This run uses the ASAP7 PDK with modified .lib files. The gates' delay, capacitance and power values were changed, so the results differ from those of the original ASAP7. The other PDK files (.lef, .gds, wire RC) are unchanged.

<file path="src/rtl/loot_hook_ctrl.sv">
// Loot-side partner of the claw mover: latches the first live loot hit, sets the
// reel speed by loot type, drags the hooked sprite and credits score on return.
module loot_hook_ctrl #(
  parameter int NUM_LOOT    = 8,
  parameter int EMPTY_SPEED = 4,
  parameter int HOOK_X_OFS  = 0,
  parameter int HOOK_Y_OFS  = 16
) (
  input  logic                    clk,
  input  logic                    reset,
  input  logic                    start_level,
  input  logic [NUM_LOOT-1:0]     level_mask,
  input  logic [2*NUM_LOOT-1:0]   loot_types,
  input  logic [NUM_LOOT-1:0]     loot_hit,
  input  logic                    claw_returned,
  input  logic signed [10:0]      claw_x,
  input  logic signed [10:0]      claw_y,
  output logic [3:0]              move_speed,
  output logic [NUM_LOOT-1:0]     loot_alive,
  output logic                    hooked_valid,
  output logic [3:0]              hooked_idx,
  output logic signed [10:0]      hooked_x,
  output logic signed [10:0]      hooked_y,
  output logic                    score_pulse,
  output logic [9:0]              score_value,
  output logic [15:0]             total_score
);

  // state    | meaning
  // S_EMPTY  | nothing on the hook, waiting for a live hit
  // S_HOOKED | loot attached, sprite follows claw until return
  // S_AWARD  | one-cycle delivery, score already credited
  typedef enum logic [1:0] {S_EMPTY, S_HOOKED, S_AWARD} state_t;

  localparam logic [3:0]         SPEED_IDLE = 4'(EMPTY_SPEED);
  localparam logic signed [10:0] X_OFS      = 11'(HOOK_X_OFS);
  localparam logic signed [10:0] Y_OFS      = 11'(HOOK_Y_OFS);

  state_t              state;
  logic [1:0]          hooked_type;
  logic [NUM_LOOT-1:0] eff_hit;
  logic                hit_found;
  logic [3:0]          hit_idx;
  logic [1:0]          hit_type;
  logic [9:0]          award_value;
  logic [16:0]         score_sum;

  function automatic logic [3:0] speed_of(input logic [1:0] t);
    case (t)
      2'd0:    speed_of = 4'd4;
      2'd1:    speed_of = 4'd1;
      2'd2:    speed_of = 4'd2;
      default: speed_of = 4'd8;
    endcase
  endfunction

  function automatic logic [9:0] value_of(input logic [1:0] t);
    case (t)
      2'd0:    value_of = 10'd50;
      2'd1:    value_of = 10'd250;
      2'd2:    value_of = 10'd20;
      default: value_of = 10'd600;
    endcase
  endfunction

  // Descending scan so the lowest live index is the one left standing.
  always_comb begin
    eff_hit   = loot_hit & loot_alive;
    hit_found = 1'b0;
    hit_idx   = 4'd0;
    hit_type  = 2'd0;
    for (int i = NUM_LOOT - 1; i >= 0; i--) begin
      if (eff_hit[i]) begin
        hit_found = 1'b1;
        hit_idx   = 4'(i);
        hit_type  = loot_types[2*i +: 2];
      end
    end
    award_value = value_of(hooked_type);
    score_sum   = {1'b0, total_score} + 17'(award_value);
  end

  always_ff @(posedge clk) begin
    if (reset) begin
      state        <= S_EMPTY;
      move_speed   <= SPEED_IDLE;
      loot_alive   <= '0;
      hooked_valid <= 1'b0;
      hooked_idx   <= 4'd0;
      hooked_type  <= 2'd0;
      hooked_x     <= '0;
      hooked_y     <= '0;
      score_pulse  <= 1'b0;
      score_value  <= 10'd0;
      total_score  <= 16'd0;
    end else if (start_level) begin
      state        <= S_EMPTY;
      loot_alive   <= level_mask;
      hooked_valid <= 1'b0;
      move_speed   <= SPEED_IDLE;
      score_pulse  <= 1'b0;
    end else begin
      score_pulse <= 1'b0;
      case (state)
        S_EMPTY: begin
          // A return in the same cycle as a hit means the claw is already home.
          if (hit_found && !claw_returned) begin
            state        <= S_HOOKED;
            hooked_valid <= 1'b1;
            hooked_idx   <= hit_idx;
            hooked_type  <= hit_type;
            move_speed   <= speed_of(hit_type);
            hooked_x     <= claw_x + X_OFS;
            hooked_y     <= claw_y + Y_OFS;
          end
        end
        S_HOOKED: begin
          hooked_x <= claw_x + X_OFS;
          hooked_y <= claw_y + Y_OFS;
          if (claw_returned) begin
            state        <= S_AWARD;
            score_pulse  <= 1'b1;
            score_value  <= award_value;
            total_score  <= score_sum[16] ? 16'hFFFF : score_sum[15:0];
            hooked_valid <= 1'b0;
            move_speed   <= SPEED_IDLE;
            for (int i = 0; i < NUM_LOOT; i++) begin
              if (hooked_idx == 4'(i)) loot_alive[i] <= 1'b0;
            end
          end
        end
        default: state <= S_EMPTY;
      endcase
    end
  end

endmodule

</file>
<file path="config.mk">
export PLATFORM = asap7
export DESIGN_NAME = loot_hook_ctrl
export DESIGN_NICKNAME = d
export VERILOG_FILES = /design/src/rtl/loot_hook_ctrl.sv
export SDC_FILE = /design/constraint.sdc
export NUM_CORES = 1
export LEC_CHECK = 0
export ABC_AREA = 1
export ABC_CLOCK_PERIOD_IN_PS = 510
export BC_NLDM_LIB_FILES = /design/modified/asap7sc7p5t_AO_RVT_FF_nldm_211120.lib /design/modified/asap7sc7p5t_INVBUF_RVT_FF_nldm_220122.lib /design/modified/asap7sc7p5t_OA_RVT_FF_nldm_211120.lib /design/modified/asap7sc7p5t_SIMPLE_RVT_FF_nldm_211120.lib /design/modified/asap7sc7p5t_SEQ_RVT_FF_nldm_220123.lib
export BUFFER_PORTS_ARGS = -buffer_cell BUFx4_ASAP7_75t_R
export CAP_MARGIN = 10
export CORE_ASPECT_RATIO = 0.5
export CORE_MARGIN = 0.5
export CORE_UTILIZATION = 41
export CORNER = BC
export CTS_CLUSTER_DIAMETER = 20
export DETAILED_ROUTE_END_ITERATION = 6
export PLACE_DENSITY = 0.78
export REMOVE_ABC_BUFFERS = 1
export SLEW_MARGIN = 20
export SYNTH_ARGS = -nofsm -noshare
export SYNTH_HDL_FRONTEND = slang
export SYNTH_SLANG_ARGS = --single-unit
</file>
<file path="constraint.sdc">
# times in ps, capacitances in fF
create_clock -name clk -period 510 [get_ports clk]
set_input_delay 51 -clock clk [delete_from_list [all_inputs] [get_ports clk]]
set_output_delay 51 -clock clk [all_outputs]
set_load 5 [all_outputs]
</file>
<file path="asap7_excerpts/config.mk">
# From asap7/config.mk (excerpt)
# A value set with ?= is a default, which the design's own settings replace.
export DONT_USE_CELLS          = *x1p*_ASAP7* *xp*_ASAP7*
export DONT_USE_CELLS          += SDF* ICG*
export IO_PLACER_H             ?= M4
export IO_PLACER_V             ?= M5
export PLACE_DENSITY ?= 0.60
export MIN_ROUTING_LAYER       ?= M2
export MIN_CLK_ROUTING_LAYER   ?= M4
export MAX_ROUTING_LAYER       ?= M7
</file>
<file path="asap7_excerpts/tech.lef">
# From asap7/lef/asap7_tech_1x_201209.lef (excerpt)
LAYER M2
  TYPE ROUTING ;
  DIRECTION HORIZONTAL ;
  WIDTH 0.018 ;
  PITCH 0.045 0.036 ;
END M2
LAYER M3
  TYPE ROUTING ;
  DIRECTION VERTICAL ;
  PITCH 0.036 ;
  WIDTH 0.018 ;
END M3
LAYER M4
  TYPE ROUTING ;
  DIRECTION HORIZONTAL ;
  PITCH 0.048 ;
  WIDTH 0.024 ;
END M4
LAYER M5
  TYPE ROUTING ;
  DIRECTION VERTICAL ;
  PITCH 0.048 ;
  WIDTH 0.024 ;
END M5
LAYER M6
  TYPE ROUTING ;
  DIRECTION HORIZONTAL ;
  PITCH 0.064 ;
  WIDTH 0.032 ;
END M6
LAYER M7
  TYPE ROUTING ;
  DIRECTION VERTICAL ;
  PITCH 0.064 ;
  WIDTH 0.032 ;
  TYPE ROUTING ;
  DIRECTION VERTICAL ;
END M7
# From asap7/lef/asap7sc7p5t_28_R_1x_220121a.lef (excerpt)
SITE asap7sc7p5t
  CLASS CORE ;
  SIZE 0.054 BY 0.270 ;
END asap7sc7p5t
</file>
<file path="asap7_excerpts/setRC.tcl">
# From asap7/setRC.tcl (excerpt)
# Resistance in kohm and capacitance in fF, per um of wire. Final timing uses extracted values instead.
set_layer_rc -layer M2 -resistance 4.62311E-02 -capacitance 1.84542E-01
set_layer_rc -layer M3 -resistance 3.63251E-02 -capacitance 1.53955E-01
set_layer_rc -layer M4 -resistance 2.03083E-02 -capacitance 1.89434E-01
set_layer_rc -layer M5 -resistance 1.93005E-02 -capacitance 1.71593E-01
set_layer_rc -layer M6 -resistance 1.18619E-02 -capacitance 1.76146E-01
set_layer_rc -layer M7 -resistance 1.25311E-02 -capacitance 1.47030E-01
set_wire_rc -signal -resistance 3.23151E-02 -capacitance 1.73323E-01
set_wire_rc -clock -resistance 5.13971E-02 -capacitance 1.44549E-01
</file>
<file path="asap7_excerpts/modified/cells.lib">
/* modified .lib: these are not the original PDK's values */
/* Excerpt of the modified library that the flow read. It holds, for a selection of cell families,
   the type with the most instances after synthesis (run 1). It also covers part of the worst setup
   path after layout (run 1). Delay tables are given for some arcs of that path, cut to the rows and
   columns near its slews and loads. Where several tables fit an arc's edges, the slowest sets its
   delay; tables that set no delay on this path are left out. The other tables are samples, cut to
   their first index points. All files have the units and conditions of the first. Other cells,
   attributes and tables are omitted. */
/* /design/modified/asap7sc7p5t_AO_RVT_FF_nldm_211120.lib (modified) */
library (asap7sc7p5t_AO_RVT_FF_nldm_211120) {
  delay_model : table_lookup;
  capacitive_load_unit (1,ff);
  leakage_power_unit : "1pW";
  time_unit : "1ps";
  voltage_unit : "1V";
  input_threshold_pct_fall : 50;
  input_threshold_pct_rise : 50;
  nom_voltage : 0.77;
  output_threshold_pct_fall : 50;
  output_threshold_pct_rise : 50;
  slew_lower_threshold_pct_fall : 10;
  slew_lower_threshold_pct_rise : 10;
  slew_upper_threshold_pct_fall : 90;
  slew_upper_threshold_pct_rise : 90;
  lu_table_template (delay_template_7x7_x1) {
    variable_1 : input_net_transition;
    variable_2 : total_output_net_capacitance;
  }
  power_lut_template (power_template_7x7_x1) {
    variable_1 : input_transition_time;
    variable_2 : total_output_net_capacitance;
  }
  cell (AO21x1_ASAP7_75t_R) {
    area : 0.08748;
    pin (Y) {
      direction : output;
      function : "(A1 * A2) + (B)";
      timing () {
        related_pin : "B";
        timing_sense : positive_unate;
        timing_type : combinational;
        when : "(!A1 * A2)";
        cell_fall (delay_template_7x7_x1) {
          index_1 ("10, 20, 40");
          index_2 ("0.72, 1.44, 2.88");
          values ( \
            "16.5837, 18.834, 22.7286", \
            "18.735, 21.0076, 24.9257", \
            "22.0569, 24.4164, 28.415" \
          );
        }
      }
    }
    pin (A1) {
      direction : input;
      capacitance : 0.539407;
    }
    pin (A2) {
      direction : input;
      capacitance : 0.551731;
    }
    pin (B) {
      direction : input;
      capacitance : 0.551983;
    }
  }
  cell (AOI21x1_ASAP7_75t_R) {
    area : 0.11664;
    leakage_power () {
      value : 76.753;
    }
    pin (Y) {
      direction : output;
      function : "(!A1 * !B) + (!A2 * !B)";
      internal_power () {
        related_pin : "B";
        when : "(!A1 * !A2)";
        rise_power (power_template_7x7_x1) {
          index_1 ("5, 10");
          index_2 ("0.36, 0.72");
          values ( \
            "0.522928, 0.530627", \
            "0.514128, 0.518399" \
          );
        }
      }
    }
    pin (A1) {
      direction : input;
      capacitance : 1.07862;
    }
    pin (A2) {
      direction : input;
      capacitance : 0.9481;
    }
    pin (B) {
      direction : input;
      capacitance : 1.08021;
    }
  }
}
/* /design/modified/asap7sc7p5t_INVBUF_RVT_FF_nldm_220122.lib (modified) */
library (asap7sc7p5t_INVBUF_RVT_FF_nldm_211120) {
  lu_table_template (delay_template_7x7_x1) {
    variable_1 : input_net_transition;
    variable_2 : total_output_net_capacitance;
  }
  power_lut_template (power_template_7x7_x1) {
    variable_1 : input_transition_time;
    variable_2 : total_output_net_capacitance;
  }
  cell (BUFx2_ASAP7_75t_R) {
    area : 0.0729;
    leakage_power () {
      value : 90.4577;
    }
    pin (Y) {
      direction : output;
      function : "A";
      timing () {
        related_pin : "A";
        timing_sense : positive_unate;
        timing_type : combinational;
        cell_rise (delay_template_7x7_x1) {
          index_1 ("5, 10");
          index_2 ("1.44, 2.88");
          values ( \
            "19.2495, 22.7187", \
            "21.5625, 25.0228" \
          );
        }
      }
    }
    pin (A) {
      direction : input;
      capacitance : 0.594353;
    }
  }
  cell (INVx1_ASAP7_75t_R) {
    area : 0.04374;
    leakage_power () {
      value : 15.9819;
    }
    pin (Y) {
      direction : output;
      function : "!A";
      timing () {
        related_pin : "A";
        timing_sense : negative_unate;
        timing_type : combinational;
        cell_fall (delay_template_7x7_x1) {
          index_1 ("20, 40, 80");
          index_2 ("0.72, 1.44");
          values ( \
            "7.81347, 10.6682", \
            "9.81857, 13.6675", \
            "12.1864, 17.3513" \
          );
        }
      }
      internal_power () {
        related_pin : "A";
        rise_power (power_template_7x7_x1) {
          index_1 ("5, 10, 20");
          index_2 ("0.72, 1.44, 2.88");
          values ( \
            "0.274761, 0.282978, 0.289721", \
            "0.264547, 0.269493, 0.274498", \
            "0.268115, 0.270047, 0.27166" \
          );
        }
      }
    }
    pin (A) {
      direction : input;
      capacitance : 0.622182;
    }
  }
}
/* /design/modified/asap7sc7p5t_OA_RVT_FF_nldm_211120.lib (modified) */
library (asap7sc7p5t_OA_RVT_FF_nldm_211120) {
  lu_table_template (delay_template_7x7_x1) {
    variable_1 : input_net_transition;
    variable_2 : total_output_net_capacitance;
  }
  cell (OA21x2_ASAP7_75t_R) {
    area : 0.10206;
    leakage_power () {
      value : 121.945;
    }
    pin (Y) {
      direction : output;
      function : "(A1 * B) + (A2 * B)";
    }
    pin (A1) {
      direction : input;
      capacitance : 0.636908;
    }
    pin (A2) {
      direction : input;
      capacitance : 0.667945;
    }
    pin (B) {
      direction : input;
      capacitance : 0.655411;
    }
  }
  cell (OAI21x1_ASAP7_75t_R) {
    area : 0.11664;
    pin (Y) {
      direction : output;
      function : "(!A1 * !A2) + (!B)";
      timing () {
        related_pin : "A2";
        timing_sense : negative_unate;
        timing_type : combinational;
        cell_rise (delay_template_7x7_x1) {
          index_1 ("10, 20, 40");
          index_2 ("2.88, 5.76, 11.52");
          values ( \
            "17.7263, 26.7574, 44.7435", \
            "20.6748, 29.7504, 47.7367", \
            "25.3054, 35.4166, 53.4538" \
          );
        }
      }
    }
    pin (A1) {
      direction : input;
      capacitance : 1.27639;
    }
    pin (A2) {
      direction : input;
      capacitance : 1.11129;
    }
    pin (B) {
      direction : input;
      capacitance : 1.42026;
    }
  }
}
/* /design/modified/asap7sc7p5t_SIMPLE_RVT_FF_nldm_211120.lib (modified) */
library (asap7sc7p5t_SIMPLE_RVT_FF_nldm_250407) {
  lu_table_template (delay_template_7x7) {
    variable_1 : input_net_transition;
    variable_2 : total_output_net_capacitance;
  }
  cell (AND2x2_ASAP7_75t_R) {
    area : 0.08748;
    cell_leakage_power : 48.4364;
    leakage_power () {
      value : 48.4364;
    }
    pin (Y) {
      direction : output;
      function : "(A * B)";
      timing () {
        related_pin : "B";
        timing_sense : positive_unate;
        timing_type : combinational;
        cell_rise (delay_template_7x7) {
          index_1 ("40, 80, 160");
          index_2 ("1.44, 2.88, 5.76");
          values ( \
            "34.41, 38.362, 45.1861", \
            "41.5198, 45.5443, 52.4196", \
            "50.0149, 54.378, 61.4299" \
          );
        }
      }
    }
    pin (A) {
      direction : input;
      capacitance : 0.51463;
    }
    pin (B) {
      direction : input;
      capacitance : 0.52508;
    }
  }
  cell (FAx1_ASAP7_75t_R) {
    area : 0.20412;
    cell_leakage_power : 123.615;
    leakage_power () {
      value : 123.615;
    }
    pin (CON) {
      direction : output;
      function : "(!A * !B) + (!A * !CI) + (!B * !CI)";
      timing () {
        related_pin : "CI";
        timing_sense : negative_unate;
        timing_type : combinational;
        when : "(!A * B)";
        cell_rise (delay_template_7x7) {
          index_1 ("10, 20");
          index_2 ("0.72, 1.44, 2.88");
          values ( \
            "17.5822, 22.1928, 31.1911", \
            "21.2186, 25.8086, 34.8161" \
          );
        }
      }
    }
    pin (SN) {
      direction : output;
      function : "(A * B * !CI) + (A * !B * CI) + (!A * B * CI) + (!A * !B * !CI)";
    }
    pin (A) {
      direction : input;
      capacitance : 1.57333;
    }
    pin (B) {
      direction : input;
      capacitance : 1.72632;
    }
    pin (CI) {
      direction : input;
      capacitance : 1.27149;
    }
  }
  cell (NAND2x1_ASAP7_75t_R) {
    area : 0.08748;
    cell_leakage_power : 60.6089;
    leakage_power () {
      value : 60.6089;
    }
    pin (Y) {
      direction : output;
      function : "(!A) + (!B)";
      timing () {
        related_pin : "A";
        timing_sense : negative_unate;
        timing_type : combinational;
        cell_fall (delay_template_7x7) {
          index_1 ("5, 10, 20, 40");
          index_2 ("1.44, 2.88, 5.76");
          values ( \
            "9.60675, 13.5392, 21.3227", \
            "10.9773, 14.9624, 22.788", \
            "12.8, 17.3487, 25.478", \
            "15.2643, 20.7463, 30.0261" \
          );
        }
      }
    }
    pin (A) {
      direction : input;
      capacitance : 1.10056;
    }
    pin (B) {
      direction : input;
      capacitance : 1.10216;
    }
  }
  cell (NOR2x1_ASAP7_75t_R) {
    area : 0.08748;
    cell_leakage_power : 27.065;
    leakage_power () {
      value : 27.065;
    }
    pin (Y) {
      direction : output;
      function : "(!A * !B)";
      timing () {
        related_pin : "A";
        timing_sense : negative_unate;
        timing_type : combinational;
        cell_rise (delay_template_7x7) {
          index_1 ("5, 10, 20");
          index_2 ("0.72, 1.44");
          values ( \
            "9.81613, 12.5491", \
            "11.5793, 14.3995", \
            "13.8509, 17.2133" \
          );
        }
      }
    }
    pin (A) {
      direction : input;
      capacitance : 1.19838;
    }
    pin (B) {
      direction : input;
      capacitance : 1.21461;
    }
  }
  cell (OR3x1_ASAP7_75t_R) {
    area : 0.08748;
    pin (Y) {
      direction : output;
      function : "(A) + (B) + (C)";
      timing () {
        related_pin : "A";
        timing_sense : positive_unate;
        timing_type : combinational;
        cell_fall (delay_template_7x7) {
          index_1 ("20, 40");
          index_2 ("0.72, 1.44, 2.88");
          values ( \
            "22.5206, 25.1243, 29.4693", \
            "27.0639, 29.7559, 34.2128" \
          );
        }
      }
    }
    pin (A) {
      direction : input;
      capacitance : 0.692917;
    }
    pin (B) {
      direction : input;
      capacitance : 0.649978;
    }
    pin (C) {
      direction : input;
      capacitance : 0.685044;
    }
  }
  cell (OR5x1_ASAP7_75t_R) {
    area : 0.11664;
    cell_leakage_power : 50.8215;
    leakage_power () {
      value : 50.8215;
    }
    pin (Y) {
      direction : output;
      function : "(A) + (B) + (C) + (D) + (E)";
    }
    pin (A) {
      direction : input;
      capacitance : 0.60138;
    }
    pin (B) {
      direction : input;
      capacitance : 0.553827;
    }
    pin (C) {
      direction : input;
      capacitance : 0.551702;
    }
    pin (D) {
      direction : input;
      capacitance : 0.552133;
    }
    pin (E) {
      direction : input;
      capacitance : 0.595348;
    }
  }
  cell (TIELOx1_ASAP7_75t_R) {
    area : 0.04374;
    cell_leakage_power : 0.857512;
    leakage_power () {
      value : 0.857512;
    }
    pin (L) {
      direction : output;
      function : "0";
    }
  }
  cell (XOR2x2_ASAP7_75t_R) {
    area : 0.16038;
    cell_leakage_power : 94.632;
    leakage_power () {
      value : 94.632;
    }
    pin (Y) {
      direction : output;
      function : "(A * !B) + (!A * B)";
      timing () {
        related_pin : "A";
        timing_sense : non_unate;
        timing_type : combinational;
        cell_rise (delay_template_7x7) {
          index_1 ("5, 10, 20");
          index_2 ("1.44, 2.88, 5.76");
          values ( \
            "27.461, 30.5343, 35.7661", \
            "29.2053, 32.2836, 37.5143", \
            "32.239, 35.3198, 40.5538" \
          );
        }
      }
    }
    pin (A) {
      direction : input;
      capacitance : 0.975909;
    }
    pin (B) {
      direction : input;
      capacitance : 1.06011;
    }
  }
}
/* /design/modified/asap7sc7p5t_SEQ_RVT_FF_nldm_220123.lib (modified) */
library (asap7sc7p5t_SEQ_RVT_FF_nldm_220123) {
  lu_table_template (delay_template_7x7) {
    variable_1 : input_net_transition;
    variable_2 : total_output_net_capacitance;
  }
  power_lut_template (passive_power_template_7x1) {
    variable_1 : input_transition_time;
  }
  cell (DFFHQNx1_ASAP7_75t_R) {
    area : 0.2916;
    leakage_power () {
      value : 105.489;
    }
    pin (QN) {
      direction : output;
      function : "IQN";
      timing () {
        related_pin : "CLK";
        timing_sense : non_unate;
        timing_type : rising_edge;
        cell_fall (delay_template_7x7) {
          index_1 ("20, 40");
          index_2 ("2.88, 5.76, 11.52");
          values ( \
            "76.4942, 91.2936, 115.998", \
            "83.0404, 97.8395, 122.527" \
          );
        }
      }
    }
    pin (CLK) {
      direction : input;
      capacitance : 0.401948;
      internal_power () {
        when : "(!D * !QN)";
        fall_power (passive_power_template_7x1) {
          index_1 ("5, 10, 20");
          values ( \
            "1.2263, 1.2164, 1.20759" \
          );
        }
      }
    }
    pin (D) {
      direction : input;
      capacitance : 0.478439;
    }
    ff (IQN,IQNN) {
      clocked_on : "CLK";
      next_state : "!D";
    }
  }
}
</file>
Results with the modified .lib:
=== Yosys cells after proc, flatten, opt, wreduce, memory -nomap -nowiden ===
Index checks and enable logic that the tools add are counted.

* Bits of input ports: 58
* Logic and storage cells: 121
* Register bits: 70
* Output and inout port bits: 66

* Add/sub/neg operators: 2
* Reductions and logical operators: 32
* Mux-type cells: 52
* Bitwise operators: 3
* Equal/unequal tests: 14

{| class="wikitable"
|+ Operators with widths
! cell !! count
|-
| 11-bit one-hot mux with 2 select lines || 2
|-
| 4-bit 2-to-1 mux || 9
|-
| 3-bit AND reduction || 12
|-
| 10-bit one-hot mux with 3 select lines || 1
|-
| 8-bit 2-to-1 mux || 3
|-
| 11-bit 2-to-1 mux || 2
|-
| 2-bit nonzero test || 11
|-
| 2-bit 2-to-1 mux || 10
|-
| 1-bit 2-to-1 mux || 19
|-
| 16-bit by 10-bit adder with 17-bit output || 1
|-
| 4-bit by 3-bit equality test with 1-bit output (second input constant) || 4
|-
| 16-bit 2-to-1 mux || 1
|-
| 4-bit one-hot mux with 3 select lines || 1
|-
| 11-bit by 6-bit adder with 11-bit output (second input constant) || 1
|-
| 8-bit bitwise AND || 1
|-
| 4-bit by 2-bit equality test with 1-bit output (second input constant) || 2
|-
| 4-bit one-hot mux with 2 select lines || 1
|-
| 2-bit by 1-bit equality test with 1-bit output (second input constant) || 3
|-
| 2-bit logical NOT || 3
|-
| 2-bit equality test (second input constant) || 2
|-
| 4-bit by 1-bit equality test with 1-bit output (second input constant) || 1
|-
| 4-bit logical NOT || 1
|-
| 2-bit != test (second input constant) || 2
|-
| 2-bit one-hot mux with 2 select lines || 1
|-
| other kinds (8) || 9
|}

=== Longest topological paths before layout ===
Gate-level depths: netlist (run 1).

* Depth in word-level cells: 13
* Depth in mapped cells: 14
* Gate-level depth less buffers: 13

=== Worst setup path before layout (run 1) ===
No wires, ideal clock.

* Kind: register to register
* From: register hooked_type[1]
* To: register total_score[10]
* Buffers on the path: 1
* Path slack: 151.0 ps
* Cell stages (with the launch flop): 14
* Data required time: 484.6 ps
* Arrival time: 333.6 ps
* Library setup time: 25.4 ps
* Period minus slack after synthesis: 359.0 ps
* Path through: DFFHQNx1 -> BUFx3 -> INVx2 -> NAND2x1 -> AOI21x1 -> AOI21x1 -> OAI21x1 -> INVx1 -> FAx1 -> AND2x2 -> AO21x1 -> NAND2x1 -> XOR2x2 -> OA21x2

* Cells in the longest elaborated chain, start to end: 4
* Elaborated cells on any way between the ends: 6
* Classes of those cells: add/sub (1); eq/ne (2); mux (2); reduce/logical (1)

{| class="wikitable"
|+ RTL lines
! what !! line !! text
|-
| start: declaration || 40 || <nowiki>logic [1:0] hooked_type;</nowiki>
|-
| start signal: assignment || 111 || <nowiki>hooked_type <= hit_type;</nowiki>
|-
| 2-bit equality test (tied with other cells) || 58 || <nowiki>case (t)</nowiki>
|-
| 10-bit one-hot mux with 3 select lines (*) || 58 ||
|-
| 16-bit by 10-bit adder with 17-bit output (*) || 80 || <nowiki>score_sum = {1'b0, total_score} + 17'(award_value);</nowiki>
|-
| 16-bit 2-to-1 mux (*) || 124 || <nowiki>total_score <= score_sum[16] ? 16'hFFFF : score_sum[15:0];</nowiki>
|-
| end signal: assignment || 124 ||
|-
| end: declaration || 26 || <nowiki>output logic [15:0] total_score</nowiki>
|}

Every way passes the cells marked *; elsewhere a longest branch is shown, timed or not.
A chain may end at the register's enable or synchronous reset.

=== Final worst setup path (run 1) ===
* From: register hooked_type[1]
* To: register total_score[12]

Same word-level chain as after synthesis.

=== Cells and area after synthesis (run 1), for the excerpt's cell types ===
{| class="wikitable"
|+ Instances and area
! library cell !! count !! area (sq um)
|-
| INVx1 || 107 || 4.680
|-
| DFFHQNx1 || 65 || 18.954
|-
| AOI21x1 || 52 || 6.065
|-
| OA21x2 || 35 || 3.572
|-
| NAND2x1 || 35 || 3.062
|-
| AO21x1 || 25 || 2.187
|-
| NOR2x1 || 20 || 1.750
|-
| OAI21x1 || 14 || 1.633
|-
| XOR2x2 || 10 || 1.604
|-
| BUFx2 || 10 || 0.729
|-
| AND2x2 || 7 || 0.612
|-
| OR5x1 || 5 || 0.583
|-
| OR3x1 || 5 || 0.437
|-
| FAx1 || 3 || 0.612
|-
| TIELOx1 || 1 || 0.044
|-
| other types (23) || 80 || 10.221
|-
| all cells || 474 || 56.745
|}

=== Slew, load and delay along the final worst setup path (run 1) ===
With extracted wires. A load is pins plus wire; the timer also models wire resistance, so a delay can differ from the table's value at that load.

* Kind: register to register
* Clock arrival at the launching flip-flop: 70.2 ps

{| class="wikitable"
|+ Arc by arc
! library cell !! timing arc !! transitions !! wire delay to the input (ps) !! input transition (ps) !! fanout !! load capacitance (fF) !! arc delay (ps) !! output arrival (ps)
|-
| DFFHQNx1 || CLK->QN || rise->fall || 0.0 || 21.1 || 8 || 10.85 || 112.8 || 183.0
|-
| INVx2 || A->Y || fall->rise || 1.4 || 109.1 || 6 || 6.02 || 34.1 || 218.5
|-
| NAND2x1 || B->Y || rise->fall || 0.6 || 43.8 || 2 || 2.37 || 21.3 || 240.4
|-
| AOI21x1 || A1->Y || fall->rise || 0.2 || 41.0 || 2 || 1.73 || 16.1 || 256.7
|-
| AOI21x1 || A2->Y || rise->fall || 0.1 || 21.9 || 1 || 1.15 || 9.8 || 266.6
|-
| OAI21x1 || A2->Y || fall->rise || 0.1 || 17.3 || 3 || 2.91 || 19.9 || 286.6
|-
| INVx1 || A->Y || rise->fall || 0.1 || 28.7 || 1 || 1.31 || 11.3 || 298.0
|-
| FAx1 || CI->CON || fall->rise || 0.1 || 13.9 || 2 || 1.95 || 26.7 || 324.8
|-
| AND2x2 || B->Y || rise->rise || 0.1 || 53.9 || 2 || 1.83 || 37.9 || 362.8
|-
| AO21x1 || A2->Y || rise->rise || 0.1 || 16.5 || 1 || 1.12 || 17.0 || 379.9
|-
| NAND2x1 || A->Y || rise->fall || 0.0 || 11.2 || 2 || 1.79 || 12.1 || 392.1
|-
| OR3x1 || A->Y || fall->fall || 0.1 || 29.5 || 2 || 1.78 || 28.3 || 420.5
|-
| AO21x1 || B->Y || fall->fall || 0.1 || 15.1 || 1 || 1.00 || 18.5 || 439.1
|-
| AOI21x1 || A2->Y || fall->rise || 0.1 || 9.2 || 1 || 0.58 || 8.4 || 447.6
|}

* Arrival time: 447.7 ps
* Data required time: 561.3 ps
* Path slack: 113.7 ps

Results with the modified .lib:
==> results of run 1 <==
-- metal layers --
metal  vias up  part of all wire, %
M2        2216                   41
M1        1707                    -
M7           -                    0
M6           0                    0
M4         113                  6.4
M3         211                   46
M5           0                  6.0
-- power breakdown --
group | leakage [nW] | internal [mW] | switching, mW | total, mW
clock | 1.11 | 0.0912 | 0.0613 | 0.152
sequential | 7.39 | 0.348 | 0.00779 | 0.356
combinational | 29.0 | 0.0937 | 0.0730 | 0.167
total | 37.5 | 0.533 | 0.142 | 0.675
-- registers in the layout, indices dropped and copies added (netlist names) --
signal        cells
score_pulse       1
hooked_idx        3
move_speed        4
state             2
score_value       6
loot_alive        8
hooked_y         11
hooked_valid      1
hooked_type       2
total_score      16
hooked_x         11
-- worst max path at each step --
stage          depth (start not counted)            from         endpoint
5_1_grt                               13  hooked_type[1]  total_score[12]
4_1_cts                               13  hooked_type[1]  total_score[12]
3_3_place_gp                          11  hooked_type[0]  total_score[10]
3_5_place_dp                          11  hooked_type[0]  total_score[10]
2_1_floorplan                         11  hooked_type[0]  total_score[10]
6_report                              13  hooked_type[1]  total_score[12]
-- kinds of logic (layout without fill, tap and decap cells) --
kind of cell	after synthesis	count (layout)	synth area share [%]
DFF	65	65	33.40
buffers and inverters	141	255	14.29
adders and majority gates	3	3	1.079
and+or+nand+nor	103	103	18.04
AOI/OAI and AO/OA	148	148	29.45
other	1	3	0.07708
xor gates and xnor gates	13	13	3.674
-- cells in the final DEF, fill, tap and decap left out, drive strengths merged, types with 10 or more instances in the layout --
master / count
DFFHQN: 65
OA21: 35
OAI21: 14
AOI21: 52
NOR2: 25
BUF: 132
AND2: 10
AO21: 25
OA211: 12
INV: 123
NAND2: 43
XOR2: 10
-- final cells by class --
type	instances	area, sq um
clock buffers	12	1.268
clock inverters	4	0.2770
fillers	731	64.53
inverters	119	5.482
multi-input cells	267	29.64
flip-flops and latches	65	18.95
well taps	60	1.750
tie cells	3	0.1312
repair buffers	120	12.25
-- through the flow --
step | utilization (%) | cells | worst slack, ps | area [sq um]
2_1_floorplan | - | 454 | 128.6 | 54.21
3_3_place_gp | 50.79 | 634 | 118.5 | 68.21
3_5_place_dp | 50.79 | 634 | 112.6 | 68.21
4_1_cts | 51.94 | 650 | 113.4 | 69.75
5_1_grt | 51.94 | 650 | 98.25 | 69.75
6_report | 51.94 | 650 | 113.7 | 69.75
-- critical path: stages, from the launching register on --
cell and delay, ps:
DFFHQNx1 113, INVx2 34, NAND2x1 21, AOI21x1 16
AOI21x1 10, OAI21x1 20, INVx1 11, FAx1 27
AND2x2 38, AO21x1 17, NAND2x1 12, OR3x1 28
AO21x1 19, AOI21x1 8
==> flow_metrics.py, run 1 <==
metrics = {
    "floorplan": {
        "start_util_pct": 42.26,
        "die_area_sq_um": 164.4,
        "core_area_sq_um": 134.3,
        "die_h_microns": 9.319,
        "fp.dieW_microns": 17.64,
        "rows": 30,
        "io-pin-count": 124,
    },
    "finish": {
        "diodes": 0,
        "syn2layout_area_growth_pct": 22.92,
        "nets": 646,
        "drive_above_1_share_pct": 40.00,
    },
    "worst_setup_path": {
        "critPathKind": "register to register",
        "path_max_fanout": 8,
        "timing.rr.end": "total_score[12]",
        "setup.worst_path.end_class": "register",
        "reg2reg_from": "hooked_type[1]",
        "required_ps": 561,
        "startpoint_type": "register",
        "rr_worst_depth": 13,
        "reg2reg_slack_ps": 114,
        "crit_arrival_ps": 448,
    },
    "sta": {
        "max_freq_ghz": 2.523,
        "hold_violations": 0,
        "tightest_slew_ps": 179.5,
        "finClkSkew_ps": 4.623,
        "rsz0062_at_grt": "false",
        "tns_ps": 0,
        "slew_violations": 0,
        "setup_viol": 0,
        "relSlewSlack_pct": 43.92,
        "fin_crit_ps": 396.3,
        "timing.hold.ws_ps": 6.583,
        "fin_crit_sh_pct": 77.71,
    },
    "cts": {
        "cts_resized": 0,
        "numCtsBuffers": 9,
        "path_clk_slew_ps": 22,
        "cts_num_sinks": 65,
        "cts_tree": "built",
        "postCtsSetupBuffers": 0,
        "cts_root_buf": "BUFx4",
        "htree_levels": 3,
        "ctsHoldBuffers": 0,
        "clkLatencyLatePin_ps": 71,
        "cts.path.max_buffers": 2,
    },
    "global_routing": {
        "grt_pass1_wl_mm": 1.742,
        "use_m3_pct": 15.62,
        "grt_pass1_vias": 4066,
        "use_m4_pct": 3.020,
        "grt.total_usage_pct": 8.243,
        "grt-busiest-layer": "M2",
        "grtUsagem2_pct": 18.63,
        "grt_max_degree": 45,
        "overflow": 0,
    },
    "hold_path": {
        "hold_end": "hooked_y[4]",
        "hold_depth": 3,
        "hold_class": "input port to register",
        "hp-start": "claw_y[4]",
    },
    "synth": {
        "ys_top_cells_by_count": "INVx1, DFFHQNx1, AOI21x1, NAND2x1, OA21x2",
        "synth_warnings": 1,
        "synthFlopType": "DFFHQNx1",
        "synth_area_sq_um": 56.75,
        "netlist.area_leader.share_pct": 33.40,
        "syn_inst": 474,
        "synth_area_per_cell_sq_um": 0.1197,
        "async_flop_share_pct": 0,
        "yosysMostFrequentCell": "INVx1",
        "yosysTopAreaCell": "DFFHQNx1",
        "yosysSeqAreaShare_pct": 33.40,
        "synth-seq-cells": 65,
        "yosysUniqueCellTypes": 38,
        "yosys-top-cells-area": "DFFHQNx1, AOI21x1, INVx1",
    },
    "drt": {
        "drtPass1Iterations": 4,
        "drt-wirelength-per-cell_microns": 1.629,
        "postRouteAntennaNets": 0,
        "via_per_inst": 6.534,
        "drc": 0,
        "num_vias": 4247,
        "m4RoutedLength_microns": 68,
        "wl_m3_microns": 489,
        "finalWirelength_mm": 1.059,
        "drtIter0Drc": 54,
        "wl_m2_microns": 437,
    },
    "outcome": {
        "status": "finished clean",
    },
    "power": {
        "ir_drop_mv": 3.638,
        "power_density_nw_per_um2": 9673,
        "power.total_uw": 674.7,
        "p_leak_nw": 37.52,
    },
    "job": {
        "cap_violations": 0,
    },
    "placed_design": {
        "dp_hpwl_microns": 832.4,
        "gp_congestion": 0.5489,
        "numPortBuffers": 120,
    },
}
(Power assumes the default switching activity.)
==> inputs of run 2 (changes only) <==
--- a/config.mk
+++ b/config.mk
@@ -6,7 +6,7 @@
 export NUM_CORES = 1
 export LEC_CHECK = 0
 export ABC_AREA = 1
-export ABC_CLOCK_PERIOD_IN_PS = 510
+export ABC_CLOCK_PERIOD_IN_PS = 401
 export BC_NLDM_LIB_FILES = /design/modified/asap7sc7p5t_AO_RVT_FF_nldm_211120.lib /design/modified/asap7sc7p5t_INVBUF_RVT_FF_nldm_220122.lib /design/modified/asap7sc7p5t_OA_RVT_FF_nldm_211120.lib /design/modified/asap7sc7p5t_SIMPLE_RVT_FF_nldm_211120.lib /design/modified/asap7sc7p5t_SEQ_RVT_FF_nldm_220123.lib
 export BUFFER_PORTS_ARGS = -buffer_cell BUFx4_ASAP7_75t_R
 export CAP_MARGIN = 10
==> constraint.sdc (replaced) <==
# times in ps, capacitances in fF
create_clock -name clk -period 401 [get_ports clk]
set_input_delay 40.1 -clock clk [delete_from_list [all_inputs] [get_ports clk]]
set_output_delay 40.1 -clock clk [all_outputs]
set_load 5 [all_outputs]
Results with the modified .lib:
==> flow_metrics.py, run 2 (synthesized netlist as in run 1, its figures left out) <==
metrics = {
    "drt": {
        "wl_m2_microns": 430,
        "m4RoutedLength_microns": 78,
        "drtIter0Drc": 43,
        "wl_m3_microns": 505,
        "postRouteAntennaNets": 0,
        "drtPass1Iterations": 3,
        "finalWirelength_mm": 1.074,
        "drt-wirelength-per-cell_microns": 1.596,
        "via_per_inst": 6.398,
        "drc": 0,
        "num_vias": 4306,
    },
    "worst_setup_path": {
        "crit_chain": "INVx2 -> NAND2x1 -> AOI21x1 -> AOI21x1 -> OAI21x1 -> INVx1 -> FAx1 -> AND2x2 -> AO21x1 -> NAND2x1 -> OR3x1 -> AO21x1 -> AOI21x1",
        "setup.worst_path.end_class": "register",
        "critPathKind": "register to register",
        "crit_path_max_incr_delay_ps": 93,
        "crit_arrival_ps": 421,
        "slowest_stage": "DFFHQNx1",
        "crit_top_cell": "AOI21x1",
        "startpoint_type": "register",
        "reg2reg_from": "hooked_type[1]",
        "critPathLaunch": "hooked_type[1]",
        "required_ps": 452,
        "path_max_fanout": 6,
    },
    "cts": {
        "numCtsBuffers": 9,
        "cts_tree": "built",
        "cts_root_buf": "BUFx4",
        "postCtsSetupBuffers": 0,
        "htree_levels": 3,
        "cts.path.max_buffers": 2,
        "path_clk_slew_ps": 21,
        "cts_resized": 0,
        "ctsHoldBuffers": 17,
        "clkLatencyLatePin_ps": 70,
        "cts_num_sinks": 65,
    },
    "sta": {
        "setup_viol": 0,
        "max_freq_ghz": 2.703,
        "relSlewSlack_pct": 52.16,
        "tightest_slew_ps": 153.1,
        "fin_crit_ps": 369.9,
        "tns_ps": 0,
        "rsz0062_at_grt": "false",
        "fin_crit_sh_pct": 92.24,
        "slew_violations": 0,
        "finClkSkew_ps": 3.487,
        "hold_violations": 0,
    },
    "finish": {
        "drive_above_1_share_pct": 42.25,
        "n_fill_cell": 690,
        "syn2layout_area_growth_pct": 25.93,
        "biggestRegsByFlops": "total_score: 16 flops, hooked_x: 11 flops, hooked_y: 11 flops",
        "regArea_sq_um": 18.95,
        "largest_reg_flops": 16,
        "final_cell_mix": "BUFx4, INVx1, DFFHQNx1",
        "finalCoreUtilization_pct": 53.21,
        "regMostFlops": "total_score",
        "diodes": 0,
        "multiInputGateArea_sq_um": 29.64,
        "nets": 670,
        "layout_commonest_cell": "BUFx4",
    },
    "floorplan": {
        "start_util_pct": 42.26,
        "io-pin-count": 124,
        "die_area_sq_um": 164.4,
        "die_h_microns": 9.319,
        "fp.dieW_microns": 17.64,
        "rows": 30,
        "core_area_sq_um": 134.3,
    },
    "job": {
        "cap_violations": 0,
    },
    "placed_design": {
        "numPortBuffers": 120,
        "gp_congestion": 0.5398,
        "dp_hpwl_microns": 848.9,
    },
    "outcome": {
        "status": "finished clean",
    },
    "global_routing": {
        "grt.total_usage_pct": 8.331,
        "overflow": 0,
        "grt_pass1_vias": 4041,
        "grt_max_degree": 33,
        "grt_pass1_wl_mm": 1.746,
    },
    "hold_path": {
        "hold_class": "input port to register",
        "hp-start": "reset",
    },
    "power": {
        "ir_drop_mv": 5.179,
        "power_density_nw_per_um2": 11780,
        "p_leak_nw": 38.96,
    },
}
-- run 2: cell count changes in the layout (fill, tap and decap cells not counted), sizes merged --
cell	previous run	this run
BUF	132	155
-- run 2: layout make-up --
type                            instances  share of cell area [%]
Clock buffer                           11                   1.551
Clock inverter                          4                  0.3265
Inverter                              119                   7.672
Multi-Input combinational cell        267                   41.48
Sequential cell                        65                   26.53
Tap cell                               60                   2.448
Tie cell                                3                  0.1836
Timing Repair Buffer                  144                   19.81
-- run 2: per-stage QoR --
stage / std cells / setup slack [ps] / total power [mW] / hold slack (ps) / cell area (sq um)
4_1_cts: 673 / 32.90 / 0.8441 / 1.911 / 71.46
3_3_place_gp: 641 / 38.86 / 0.6832 / 54.94 / 68.88
2_1_floorplan: 454 / 19.55 / 0.6036 / 28.77 / 54.21
6_report: 673 / 31.10 / 0.8418 / 2.934 / 71.46
5_1_grt: 673 / 21.90 / 0.8589 / 0.1763 / 71.46
3_5_place_dp: 641 / 34.02 / 0.6838 / 56.62 / 68.88
-- run 2: worst paths after layout --
| path | slack (ps) | to | depth (start not counted) |
|---|---|---|---|
| max reg2reg | 31 | total_score[12] | 13 |
| min reg2reg | 57 | total_score[15] | 1 |
| min | 3 | hooked_idx[0] | 3 |
| max | 31 | total_score[12] | 13 |
-- run 2: power breakdown --
part / internal [mW] / switching (mW)
combinational: 0.125 / 0.0954
clock: 0.0968 / 0.0729
sequential: 0.442 / 0.00885
total: 0.665 / 0.177
-- run 2: layer usage --
metal / vias to the layer above / share of wire, % / GRT usage, %
M3: 234 / 47 / 15.66
M1: 1754 / - / -
M6: 0 / 0 / 0
M2: 2214 / 40 / 19.00
M7: - / 0 / 0
M4: 104 / 7.3 / 2.851
M5: 0 / 5.5 / 3.291
-- run 2: worst max-delay path: cells and delay by family, from the launching register on --
family | cells | cell delay [ps]
and+or+nand+nor | 4 | 98
DFF | 1 | 93
AOI/OAI and AO/OA | 6 | 90
buffers and inverters | 2 | 40
adders and majority gates | 1 | 27
